File: config.mk
export PLATFORM = ihp-sg13g2
export DESIGN_NAME = dmem_access_unit
export DESIGN_NICKNAME = d
export VERILOG_FILES = /design/src/rtl/dmem_access_unit.sv
export SDC_FILE = /design/constraint.sdc
export NUM_CORES = 1
export LEC_CHECK = 0
export BUFFER_PORTS_ARGS = -buffer_cell sg13g2_buf_4
export CORE_ASPECT_RATIO = 1.4
export CORE_UTILIZATION = 44
export CTS_CLUSTER_SIZE = 4
export DETAILED_ROUTE_END_ITERATION = 10
export GPL_ROUTABILITY_DRIVEN = 0
export PLACE_DENSITY = 0.7
export SLEW_MARGIN = 20
export SYNTH_ARGS = -nofsm -noshare
export SYNTH_HDL_FRONTEND = slang
export SYNTH_SLANG_ARGS = --single-unit
File: constraint.sdc
create_clock -name clk -period 3.8 [get_ports clk]
set_input_delay 0.57 -clock clk [delete_from_list [all_inputs] [get_ports clk]]
set_output_delay 0.57 -clock clk [all_outputs]
set_load 0.05 [all_outputs]
File: src/rtl/dmem_access_unit.sv
// Load/store access sequencer between the MEM stage and a word-wide data memory.
// Splits word-crossing accesses into two beats and hands raw load words downstream.
module dmem_access_unit #(
   parameter int ADDR_WIDTH       = 32,
   parameter bit ALLOW_MISALIGNED = 1'b1
) (
   input  logic                  clk,
   input  logic                  rst,
   input  logic                  req_valid,
   output logic                  req_ready,
   input  logic                  req_is_store,
   input  logic [ADDR_WIDTH-1:0] req_addr,
   input  logic [1:0]            req_size,
   input  logic [31:0]           req_wdata,
   output logic                  mem_req,
   output logic                  mem_we,
   output logic [ADDR_WIDTH-1:0] mem_addr,
   output logic [3:0]            mem_wstrb,
   output logic [31:0]           mem_wdata,
   input  logic                  mem_ack,
   input  logic [31:0]           mem_rdata,
   output logic                  resp_valid,
   output logic                  resp_err,
   output logic [31:0]           dm_data,
   output logic [1:0]            dm_block_address,
   output logic                  busy
);

   typedef enum logic [1:0] {IDLE, BEAT0, BEAT1, DONE} state_t;

   state_t                r_state;
   state_t                w_stateNext;
   logic                  r_isStore;
   logic                  r_crossing;
   logic                  r_err;
   logic [1:0]            r_offset;
   logic [ADDR_WIDTH-1:0] r_memAddr;
   logic                  r_memWe;
   logic [3:0]            r_memWstrb;
   logic [31:0]           r_memWdata;
   logic [3:0]            r_wstrbHi;
   logic [31:0]           r_wdataHi;
   logic [31:0]           r_w0;
   logic [31:0]           r_dmData;
   logic [1:0]            r_dmBlock;

   logic [1:0]            w_offset;
   logic                  w_crossing;
   logic                  w_reqErr;
   logic                  w_accept;
   logic                  w_beatAck;
   logic [31:0]           w_sizeMask;
   logic [3:0]            w_laneMask;
   logic [63:0]           w_storeLanes;
   logic [7:0]            w_strbLanes;
   logic [63:0]           w_loadPair;

   assign w_offset   = req_addr[1:0];
   assign w_accept   = (r_state == IDLE) && req_valid;
   assign w_beatAck  = ((r_state == BEAT0) || (r_state == BEAT1)) && mem_ack;
   assign w_loadPair = {mem_rdata, r_w0} >> {r_offset, 3'b000};

   // Store data and strobes are laid out across a 64-bit two-word window.
   always_comb begin
      w_sizeMask = 32'hFFFF_FFFF;
      w_laneMask = 4'hF;
      case (req_size)
         2'd0: begin
            w_sizeMask = 32'h0000_00FF;
            w_laneMask = 4'h1;
         end
         2'd1: begin
            w_sizeMask = 32'h0000_FFFF;
            w_laneMask = 4'h3;
         end
         default: ;
      endcase
      w_storeLanes = {32'b0, req_wdata & w_sizeMask} << {w_offset, 3'b000};
      w_strbLanes  = {4'b0, w_laneMask} << w_offset;
      w_crossing   = ((req_size == 2'd2) && (w_offset != 2'd0)) ||
                     ((req_size == 2'd1) && (w_offset == 2'd3));
      w_reqErr     = (req_size == 2'd3) || (w_crossing && !ALLOW_MISALIGNED);
   end

   always_ff @(posedge clk or posedge rst) begin
      if (rst) r_state <= IDLE;
      else     r_state <= w_stateNext;
   end

   always_comb begin
      w_stateNext = r_state;
      req_ready   = 1'b0;
      mem_req     = 1'b0;
      resp_valid  = 1'b0;
      resp_err    = 1'b0;
      case (r_state)
         IDLE: begin
            req_ready = 1'b1;
            if (req_valid) w_stateNext = w_reqErr ? DONE : BEAT0;
         end
         BEAT0: begin
            mem_req = 1'b1;
            if (mem_ack) w_stateNext = r_crossing ? BEAT1 : DONE;
         end
         BEAT1: begin
            mem_req = 1'b1;
            if (mem_ack) w_stateNext = DONE;
         end
         DONE: begin
            resp_valid  = 1'b1;
            resp_err    = r_err;
            w_stateNext = IDLE;
         end
         default: w_stateNext = IDLE;
      endcase
      busy = !req_ready;
   end

   // Beat registers stay frozen while waiting for ack; the upper store half is parked for beat 1.
   always_ff @(posedge clk or posedge rst) begin
      if (rst) begin
         r_isStore  <= 1'b0;
         r_crossing <= 1'b0;
         r_err      <= 1'b0;
         r_offset   <= 2'd0;
         r_memAddr  <= '0;
         r_memWe    <= 1'b0;
         r_memWstrb <= 4'd0;
         r_memWdata <= 32'd0;
         r_wstrbHi  <= 4'd0;
         r_wdataHi  <= 32'd0;
         r_w0       <= 32'd0;
         r_dmData   <= 32'd0;
         r_dmBlock  <= 2'd0;
      end else if (w_accept) begin
         r_isStore  <= req_is_store;
         r_crossing <= w_crossing;
         r_err      <= w_reqErr;
         r_offset   <= w_offset;
         if (!w_reqErr) begin
            r_memAddr  <= {req_addr[ADDR_WIDTH-1:2], 2'b00};
            r_memWe    <= req_is_store;
            r_memWstrb <= req_is_store ? w_strbLanes[3:0]   : 4'd0;
            r_memWdata <= req_is_store ? w_storeLanes[31:0] : 32'd0;
            r_wstrbHi  <= req_is_store ? w_strbLanes[7:4]   : 4'd0;
            r_wdataHi  <= req_is_store ? w_storeLanes[63:32] : 32'd0;
         end
      end else if (w_beatAck && (r_state == BEAT0) && r_crossing) begin
         r_memAddr  <= r_memAddr + ADDR_WIDTH'(4);
         r_memWstrb <= r_wstrbHi;
         r_memWdata <= r_wdataHi;
         r_w0       <= mem_rdata;
      end else if (w_beatAck) begin
         r_memWe    <= 1'b0;
         r_memWstrb <= 4'd0;
         if (!r_isStore) begin
            if (r_state == BEAT1) begin
               r_dmData  <= w_loadPair[31:0];
               r_dmBlock <= 2'd0;
            end else begin
               r_dmData  <= mem_rdata;
               r_dmBlock <= r_offset;
            end
         end
      end
   end

   assign mem_we           = r_memWe;
   assign mem_addr         = r_memAddr;
   assign mem_wstrb        = r_memWstrb;
   assign mem_wdata        = r_memWdata;
   assign dm_data          = r_dmData;
   assign dm_block_address = r_dmBlock;

endmodule

==> out/metrics.cfg, run 1 <==
[cts]
cts_hold_buf = 0
cts_tree = done
cts_sinks = 167
post-cts-setup-buffers = 0
post_cts_resized = 0
numCtsBuffers = 49
clock_latency_ns = 0.37
cts.path.max_buffers = 3
h-tree-depth = 5
root_buffer = buf_8
clk_pin_slew_ns = 0.02

[timing]
maxSlewHeadroom_pct = 80.6
finalHoldViolCount = 0
drv_slew = 0
fmax_mhz = 488
final.min_clock_period_ns = 2.05
tns_ns = 0
worstMarginPinSlew_ns = 0.486
rsz0062_at_grt = false
drv_fanout = 1
skew_ns = 0.00636
setup_viol = 0
finalCritPeriodShare_pct = 54.0

[die]
taps = 0
die_h_um = 266
start_util_pct = 45.0
num_rows = 60
io_pins = 211
dieArea_um2 = 53100
core-area_um2 = 37200
die_w_um = 200

[final_layout]
design_area_um2 = 21400
final_cells = 1265
fillCellCount = 1988
drive_gt1_share_pct = 20.9
area_growth_pct = 28.2
num_antenna_cells = 0
nNetsFinal = 1363

[global_routing]
grt-ovfl-total = 0
grt_pass1_vias = 8342
grt_max_degree = 17
track_usage_pct = 9.84
grt_pass1_wl_um = 59900
antenna_found_initial = 0

[critical_path]
rr_endpoint = mem_addr[11]
reg2reg_slack_ns = 1.75
cp.arrival_ns = 2.30
startpoint_type = register
crit_type = register to register
cp-end-kind = register
r2r_start = r_state[0]
crit_fanout = 8
r2r_cells = 11
required_ns = 4.05

[min_path]
hp-class = register to register
holdPathStages = 2
min-delay-start = r_wdataHi[19]
hold_end = r_wdataHi[19]

[logic_synthesis]
yosysTopAreaCell = dfrbpq_1
synth_compound_area_share_pct = 17.4
synth_cell_type_count = 33
ys.flop_type = dfrbpq_1
ys_warn_count = 1
synth.most_common_cell = dfrbpq_1
syn_area_um2 = 16700
synthMuxAreaShare_pct = 12.9
netlist_instances = 965
synth_common_cells = dfrbpq_1 (167), o21ai_1 (150), nand2_1 (126), a21oi_1 (71), buf_1 (60)
synth-simple-area-share_pct = 15.2
synth_comb_area_leader = compound AO/OA/AOI/OAI gates
synth_area_per_cell_um2 = 17.3
synthXorXnorAreaFrac_pct = 0
yosysSeqAreaShare_pct = 48.9
yosysTopAreaCellShare_pct = 48.9
synthTopCellsByArea = dfrbpq_1 (49%), o21ai_1 (8.1%), mux4_1 (7.3%), mux2_1 (5.6%), nand2_1 (5.5%)
ys_ff_latch = 167

[route]
antenna_left = 0
drt-total-wl_um = 39500
metal3_length_um = 17200
first_pass_iters = 4
avgRoutedWirePerCell_um = 31.3
via_count = 8347
highest_layer = Metal5
drt-initial-drc-count = 634
drc = 0
drt-metal2-wl_um = 20600
wl_metal4_um = 1750
viasPerCell = 6.60

[placement]
dp_cells = 1209
dpl-instance-area_um2 = 19900
io_buffers = 208
hpwl_um = 31700

[power_and_ir_drop]
power.switching_w = 0.00270
pwr-share-comb_pct = 35.7
p_int_w = 0.00595
clkPwrFrac_pct = 21.2
ir_worst_vdd_mv = 3.92
switching_share_pct = 31.2
power_density_nw_per_um2 = 403
sequentialPowerShare_pct = 43.1
p_leak_nw = 1150

[run]
maxCapViolCount = 0

[run_status]
violations = fanout limit
status = finished, violations left

-- final cells by class --
| cell class | instances | area (um^2) | share of cell area [%] |
|---|---|---|---|
| Clock buffer | 49 | 1500 | 7.01 |
| Inverter | 29 | 163 | 0.761 |
| Multi-Input combinational cell | 676 | 7610 | 35.5 |
| Sequential cell | 167 | 8180 | 38.1 |
| Timing Repair Buffer | 335 | 3940 | 18.4 |
| Clock inverter | 7 | 38.1 | 0.178 |
| Tie cell | 2 | 14.5 | 0.0677 |
-- how the worst max path moves through the flow --
stage                           start                   to  cells past startpoint
final                      r_state[0]         mem_addr[11]                     11
after global routing       r_state[0]         mem_addr[11]                     11
after CTS                  r_state[0]         mem_addr[11]                     11
after detailed placement  req_size[0]         mem_addr[11]                     11
after global placement    req_size[0]         mem_addr[11]                     11
after floorplan                   rst  dm_block_address[0]                      1
-- cell usage in the layout, fill, tap and decap left out --
cell type / count
or3_1: 1
and3_1: 13
nor3_1: 15
nor2b_1: 3
dfrbpq_1: 167
and4_1: 2
nor3_2: 2
nand2_1: 126
nor4_2: 2
nand2b_1: 9
a21o_1: 21
buf_16: 16
buf_1: 127
inv_1: 35
or2_1: 6
nor2_1: 39
a221oi_1: 12
tielo: 2
inv_4: 1
nor4_1: 4
a22oi_1: 41
and2_1: 42
nand4_1: 14
nor2_2: 1
buf_8: 33
nand3_1: 13
a21oi_2: 1
o21ai_1: 150
mux4_1: 32
nand3b_1: 4
mux2_1: 52
buf_4: 208
a21oi_1: 71
-- registers in the layout, summed over array words and instances, names as in the netlist --
signal	cells
r_crossing	1
dm_block_address	2
r_w0	32
r_wstrbHi	3
mem_wstrb	4
mem_we	1
r_offset	2
dm_data	32
mem_addr	30
mem_wdata	32
r_err	1
r_state	2
r_isStore	1
r_wdataHi	24
-- power groups by stage --
stage | clock network (W) | registers, W | logic, W
floorplan | 0 | 0.00429 | 0.00155
global placement | 0 | 0.00373 | 0.00306
detailed placement | 0 | 0.00375 | 0.00309
CTS | 0.00185 | 0.00373 | 0.00311
global route | 0.00194 | 0.00380 | 0.00331
finish | 0.00183 | 0.00373 | 0.00309
-- per-layer routing --
| layer | up-vias | global-route usage [%] |
|---|---|---|
| Metal5 | - | 0 |
| Metal1 | 4212 | - |
| Metal2 | 3901 | 25.2 |
| Metal4 | 4 | 0.273 |
| Metal3 | 230 | 14.9 |
-- metrics by stage --
stage	worst slack [ns]	hold slack [ns]	util (%)	total power, W
2_1_floorplan	0.182	0.263	-	0.00584
3_3_place_gp	1.52	0.272	53.5	0.00680
5_1_grt	1.51	0.299	57.6	0.00904
3_5_place_dp	1.43	0.277	53.5	0.00684
4_1_cts	1.76	0.285	57.6	0.00869
6_report	1.75	0.282	57.6	0.00865
-- kinds of logic (layout without fill, tap and decap cells) --
logic type / Yosys count / in the layout
DFF: 167 / 167
AOI/OAI and AO/OA: 296 / 296
buffers and inverters: 121 / 420
and+or+nand+nor: 296 / 296
other: 1 / 2
muxes: 84 / 84
-- worst max-delay path, stage by stage (launching register included) --
cell and delay [ns]:
dfrbpq_1 0.23, or2_1 0.20, inv_4 0.04, nand3b_1 0.25, nand2_1 0.25, buf_1 0.19
buf_1 0.15, buf_1 0.14, buf_1 0.16, buf_1 0.17, a21oi_1 0.09, a21oi_1 0.07
Note: power is estimated with default switching activity, not from simulation.
==> run 2, diff against run 1 <==
- ABC_AREA: not set -> 1
- PLACE_DENSITY: 0.7 -> 0.67
- clock period: 3.8 -> 1.9 ns (I/O delays scaled with it)
==> out/metrics.cfg, run 2 <==
[run_status]
status = finished, violations left  ; unchanged
violations = fanout limit, setup timing  ; was fanout limit

[critical_path]
path_cells = nand3_1 > nor3_2 > nand4_1 > buf_2 > nor3_2 > nand4_1 > nor3_2 > nand4_1 > nor3_2 > nand4_1 > buf_4 > nor2_2 > buf_2 > a21oi_2 > nand3b_1 > a22oi_1  ; was or2_1 > inv_4 > nand3b_1 > nand2_1 > buf_1 > buf_1 > buf_1 > buf_1 > buf_1 > a21oi_1 > a21oi_1
required_ns = 2.14  ; was 4.05 ns
startpoint_type = register  ; unchanged
crit_type = register to register  ; unchanged
cp-end-kind = register  ; unchanged
crit_buf_inv = 3  ; was 6
cp_slowest_cell = dfrbpq_2  ; was nand3b_1
crit_fanout = 4  ; was 8
cp.arrival_ns = 2.36  ; was 2.30 ns
crit_family = simple AND/OR/NAND/NOR gates  ; was buffers and inverters
slowest_delay_ns = 0.18  ; was 0.25 ns

[cts]
h-tree-depth = 5  ; unchanged
cts_sinks = 167  ; unchanged
clk_pin_slew_ns = 0.03  ; was 0.02 ns
cts.path.max_buffers = 3  ; unchanged
cts_tree = done  ; unchanged
numCtsBuffers = 49  ; unchanged
cts_hold_buf = 0  ; unchanged
clock_latency_ns = 0.38  ; was 0.37 ns
root_buffer = buf_8  ; unchanged

[placement]
hpwl_um = 33800  ; was 31700 um
dp_cells = 1474  ; was 1209
io_buffers = 208  ; unchanged

[timing]
worstMarginPinSlew_ns = 0.438  ; was 0.486 ns
setup_viol = 10  ; was 0
skew_ns = 0.00828  ; was 0.00636 ns
finalHoldViolCount = 0  ; unchanged
final.min_clock_period_ns = 2.12  ; was 2.05 ns
tns_ns = -1.59  ; was 0 ns
finalCritPeriodShare_pct = 111  ; was 54.0%
fmax_mhz = 472  ; was 488 MHz
drv_slew = 0  ; unchanged
finalWorstSetupSlack_ns = -0.217  ; was 1.75 ns
drv_fanout = 1  ; unchanged
rsz0062_at_grt = true  ; was false
maxSlewHeadroom_pct = 82.5  ; was 80.6%

[min_path]
hp-class = input pin to register  ; was register to register

[route]
antenna_left = 0  ; unchanged
viasPerCell = 5.95  ; was 6.60
first_pass_iters = 5  ; was 4
drt-metal2-wl_um = 21600  ; was 20600 um
avgRoutedWirePerCell_um = 27.1  ; was 31.3 um
metal3_length_um = 18300  ; was 17200 um
wl_metal4_um = 1880  ; was 1750 um
drc = 0  ; unchanged
via_count = 9167  ; was 8347
drt-initial-drc-count = 451  ; was 634
drt-total-wl_um = 41700  ; was 39500 um

[logic_synthesis]
synthTopCellsByArea = dfrbpq_1 (50%), o21ai_1 (10%), nand2_1 (7.9%), a21oi_1 (6.7%), inv_1 (4.8%)  ; was dfrbpq_1 (49%), o21ai_1 (8.1%), mux4_1 (7.3%), mux2_1 (5.6%), nand2_1 (5.5%)
yosysTopAreaCellShare_pct = 49.9  ; was 48.9%
yosysTopAreaCell = dfrbpq_1  ; unchanged
ys.flop_type = dfrbpq_1  ; unchanged
ys_ff_latch = 167  ; unchanged
syn_area_um2 = 16400  ; was 16700 um^2
synth_cell_type_count = 25  ; was 33
yosysSeqAreaShare_pct = 49.9  ; was 48.9%
synth.most_common_cell = o21ai_1  ; was dfrbpq_1
synth_common_cells = o21ai_1 (186), nand2_1 (179), dfrbpq_1 (167), inv_1 (146), a21oi_1 (122)  ; was dfrbpq_1 (167), o21ai_1 (150), nand2_1 (126), a21oi_1 (71), buf_1 (60)
synth_area_per_cell_um2 = 13.9  ; was 17.3 um^2
ys_warn_count = 1  ; unchanged
netlist_instances = 1177  ; was 965

[die]
dieArea_um2 = 52200  ; was 53100 um^2
num_rows = 60  ; unchanged
io_pins = 211  ; unchanged
die_h_um = 263  ; was 266 um
taps = 0  ; unchanged
die_w_um = 198  ; was 200 um
start_util_pct = 44.5  ; was 45.0%
core-area_um2 = 36900  ; was 37200 um^2

[final_layout]
drive_gt1_share_pct = 19.0  ; was 20.9%
final_cell_mix = buf_4 (210), o21ai_1 (186), nand2_1 (177)  ; was buf_4 (208), dfrbpq_1 (167), o21ai_1 (150)
nNetsFinal = 1636  ; was 1363
fillCellCount = 2087  ; was 1988
num_antenna_cells = 0  ; unchanged
regArea_um2 = 8190  ; was 8180 um^2
area_growth_pct = 32.9  ; was 28.2%
final_cells = 1540  ; was 1265
final_common_cell = buf_4  ; unchanged
multiInputGateArea_um2 = 6880  ; was 7610 um^2

[global_routing]
grt-ovfl-total = 0  ; unchanged
grt_pass1_vias = 9304  ; was 8342
track_usage_pct = 10.6  ; was 9.84%
grt_pass1_wl_um = 63500  ; was 59900 um
grt_max_degree = 17  ; unchanged
antenna_found_initial = 0  ; unchanged

[power_and_ir_drop]
ir_worst_vdd_mv = 9.67  ; was 3.92 mV
p_leak_nw = 1080  ; was 1150 nW
power_density_nw_per_um2 = 815  ; was 403 nW/um^2

[run]
maxCapViolCount = 0  ; unchanged

## run 2: changes by cell type in the layout (fill, tap and decap cells not counted), sizes merged, moves of 33 or more
cell	change
and2	-33
buf	+50
mux2	-51
a21oi	+50
o21ai	+36
nand2	+55
nor2	+70
inv	+117
## run 2: report_power, final
| group | internal, W | switching (W) |
|---|---|---|
| Combinational | 0.00233 | 0.00425 |
| Sequential | 0.00685 | 0.000643 |
| Clock | 0.00252 | 0.00118 |
## run 2: through the flow
step                instance area [um^2]  hold slack, ns  power (W)  util [%]  worst slack [ns]
CTS                                21800          0.0530     0.0178      59.1            -0.203
floorplan                          16400           0.268     0.0115         -            -0.472
finish                             21800          0.0796     0.0178      59.1            -0.217
global route                       21800          0.0543     0.0187      59.1            -0.430
global placement                   20100           0.279     0.0140      54.6            -0.116
detailed placement                 20100           0.282     0.0141      54.6            -0.200
## run 2: cell type report
cell class | count | share of cell area [%]
tie cells | 2 | 0.0666
clock inverters | 7 | 0.175
clock buffers | 51 | 6.96
multi-input cells | 784 | 31.5
flip-flops and latches | 167 | 37.5
repair buffers | 383 | 20.0
inverters | 146 | 3.67
## run 2: cell families after synthesis
| family | after synthesis | share of synthesized area (%) |
|---|---|---|
| other | 1 | 0.0442 |
| AOI/OAI and AO/OA | 383 | 22.2 |
| and+or+nand+nor | 396 | 19.1 |
| muxes | 1 | 0.111 |
| buffers and inverters | 225 | 8.35 |
| xor gates and xnor gates | 4 | 0.354 |
| DFF | 167 | 49.9 |
## run 2: final timing paths
check | startpoint | to | slack [ns] | depth (start not counted)
max | mem_addr[4] | mem_addr[28] | -0.22 | 16
min | mem_ack | r_state[1] | 0.08 | 2
max reg2reg | mem_addr[4] | mem_addr[28] | -0.22 | 16
min reg2reg | dm_data[30] | dm_data[30] | 0.29 | 2
max in group asynchronous | rst | mem_wdata[22] | 1.20 | 5
min in group asynchronous | rst | r_wdataHi[17] | 0.25 | 3
## run 2: repair_timing
item,CTS,global route
resized for setup,3,7
endpoints found under the setup margin,9,18
setup buffers,13,4
pin swaps,0,2
## run 2: metal layers
metal	vias to the layer above	track usage (%)	part of all wire (%)
Metal4	0	0.692	4.5
Metal1	4761	-	-
Metal2	4168	26.5	52
Metal3	238	16.3	44
Metal5	-	0	0
## run 2: worst reg2reg max path: cells and delay by family, from the launching register on
kind,cells,stage delay (ns)
buffers and inverters,3,0.33
AO/OA/AOI/OAI,2,0.13
AND/OR/NAND/NOR,11,1.34
flip-flops,1,0.18
==> run 3, diff against run 2 <==
- CTS_BUF_LIST: not set -> sg13g2_buf_8
==> out/metrics.cfg, run 3 (synthesis gave the netlist of run 2 again) <==
[critical_path]
crit_type = register to register  ; unchanged
crit_fanout = 4  ; unchanged
required_ns = 2.08  ; was 2.14 ns
reg2reg_slack_ns = -0.22  ; about the same
startpoint_type = register  ; unchanged
cp.arrival_ns = 2.30  ; was 2.36 ns
cp_slowest_cell = dfrbpq_2  ; unchanged
path_cells = nand3_1 > nor3_2 > nand4_1 > buf_2 > nor3_2 > nand4_1 > nor3_2 > nand4_1 > nor3_2 > nand4_1 > buf_4 > nor2_2 > buf_2 > a21oi_2 > nand3b_1 > a22oi_1  ; unchanged
slowest_delay_ns = 0.18  ; about the same
cp-end-kind = register  ; unchanged

[min_path]
hp-class = input pin to register  ; unchanged

[die]
start_util_pct = 44.5  ; unchanged
taps = 0  ; unchanged
die_h_um = 263  ; unchanged
io_pins = 211  ; unchanged
core-area_um2 = 36900  ; unchanged
die_w_um = 198  ; unchanged
num_rows = 60  ; unchanged
dieArea_um2 = 52200  ; unchanged

[global_routing]
grt_max_degree = 17  ; unchanged
antenna_found_initial = 0  ; unchanged
grt_pass1_wl_um = 63300  ; was 63500 um
track_usage_pct = 10.6  ; about the same
grt-ovfl-total = 0  ; unchanged
grt_pass1_vias = 9269  ; was 9304

[final_layout]
num_antenna_cells = 0  ; unchanged
finish.utilization_pct = 58.1  ; was 59.1%
nNetsFinal = 1636  ; unchanged
final_common_cell = buf_4  ; unchanged
drive_gt1_share_pct = 19.0  ; unchanged
area_growth_pct = 30.8  ; was 32.9%
final_cell_mix = buf_4 (210), o21ai_1 (186), nand2_1 (177)  ; unchanged
final_cells = 1540  ; unchanged

[timing]
finalWorstSetupSlack_ns = -0.223  ; was -0.217 ns
worstMarginPinSlew_ns = 0.462  ; was 0.438 ns
finalHoldViolCount = 0  ; unchanged
final.min_clock_period_ns = 2.12  ; about the same
skew_ns = 0.00957  ; was 0.00828 ns
tns_ns = -1.62  ; was -1.59 ns
drv_slew = 0  ; unchanged
rsz0062_at_grt = true  ; unchanged
maxSlewHeadroom_pct = 81.6  ; was 82.5%
fmax_mhz = 471  ; was 472 MHz
holdWs_ns = 0.142  ; was 0.0796 ns
finalCritPeriodShare_pct = 112  ; was 111%
drv_fanout = 1  ; unchanged
setup_viol = 10  ; unchanged

[run]
maxCapViolCount = 0  ; unchanged

[route]
drt-total-wl_um = 41800  ; was 41700 um
drc = 0  ; unchanged
avgRoutedWirePerCell_um = 27.1  ; about the same
via_count = 9211  ; was 9167
first_pass_iters = 5  ; unchanged
antenna_left = 0  ; unchanged
drt-initial-drc-count = 543  ; was 451
viasPerCell = 5.98  ; was 5.95

[run_status]
violations = fanout limit, setup timing  ; unchanged
status = finished, violations left  ; unchanged

[cts]
cts_sinks = 167  ; unchanged
root_buffer = buf_8  ; unchanged
cts_hold_buf = 0  ; unchanged
cts_tree = done  ; unchanged
clock_latency_ns = 0.31  ; was 0.38 ns
h-tree-depth = 5  ; unchanged
clk_pin_slew_ns = 0.03  ; about the same
cts.path.max_buffers = 3  ; unchanged
numCtsBuffers = 49  ; unchanged

[power_and_ir_drop]
switching_share_pct = 35.0  ; was 34.2%
power.switching_w = 0.00597  ; was 0.00607 W
ir_worst_vdd_mv = 13.7  ; was 9.67 mV
pwr-share-comb_pct = 38.6  ; was 37.0%
sequentialPowerShare_pct = 43.9  ; was 42.2%
power_density_nw_per_um2 = 795  ; was 815 nW/um^2
p_leak_nw = 1090  ; was 1080 nW
clkPwrFrac_pct = 17.5  ; was 20.8%
power.total_w = 0.0171  ; was 0.0178 W
p_int_w = 0.0111  ; was 0.0117 W

[placement]
dp_cells = 1474  ; unchanged
io_buffers = 208  ; unchanged
hpwl_um = 33800  ; unchanged

[run 3: path summary, 6_finish.rpt]
path / from / endpoint / depth (start not counted)
setup / recovery: mem_addr[3] / mem_addr[28] / 16
hold / removal: mem_ack / r_state[1] / 2
setup reg to reg: mem_addr[3] / mem_addr[28] / 16
hold reg to reg: dm_data[30] / dm_data[30] / 2
max in group asynchronous: rst / mem_wdata[22] / 5
min in group asynchronous: rst / r_wdataHi[17] / 3
[run 3: layer usage]
| metal | vias up | track usage (%) | routed length [um] |
|---|---|---|---|
| Metal4 | 6 | 0.245 | 1610 |
| Metal1 | 4762 | - | - |
| Metal2 | 4200 | 26.8 | 21800 |
| Metal3 | 243 | 16.3 | 18300 |
| Metal5 | - | 0 | 41 |
[run 3: power groups by stage]
stage	logic, W	registers [W]	clock network [W]
finish	0.00658	0.00749	0.00299
global route	0.00716	0.00762	0.00316
CTS	0.00660	0.00750	0.00301
detailed placement	0.00657	0.00753	0
global placement	0.00651	0.00751	0
floorplan	0.00269	0.00883	0
[run 3: layout make-up]
cell class,count,area (um^2)
Fill cell,2122,15400
Sequential cell,167,8190
Multi-Input combinational cell,784,6880
Timing Repair Buffer,383,4370
Clock buffer,49,1160
Inverter,146,800
Clock inverter,9,49.0
Tie cell,2,14.5
[run 3: what timing repair did]
| action | 4_1_cts | 5_1_grt |
|---|---|---|
| pin swaps | 1 | 4 |
| resized for setup | 3 | 7 |
| setup buffers | 13 | 4 |
| endpoints found under the setup margin | 9 | 18 |
[run 3: critical path, delay by kind of cell (launching register included)]
family / cells / cell delay (ns)
and+or+nand+nor: 11 / 1.35
buffers and inverters: 3 / 0.33
DFF: 1 / 0.18
AOI/OAI and AO/OA: 2 / 0.13
[run 3: per-stage QoR]
step	instance area (um^2)	setup slack, ns
after floorplan	16400	-0.472
after global placement	20100	-0.116
after detailed placement	20100	-0.200
after CTS	21500	-0.199
after global routing	21500	-0.424
final	21500	-0.223
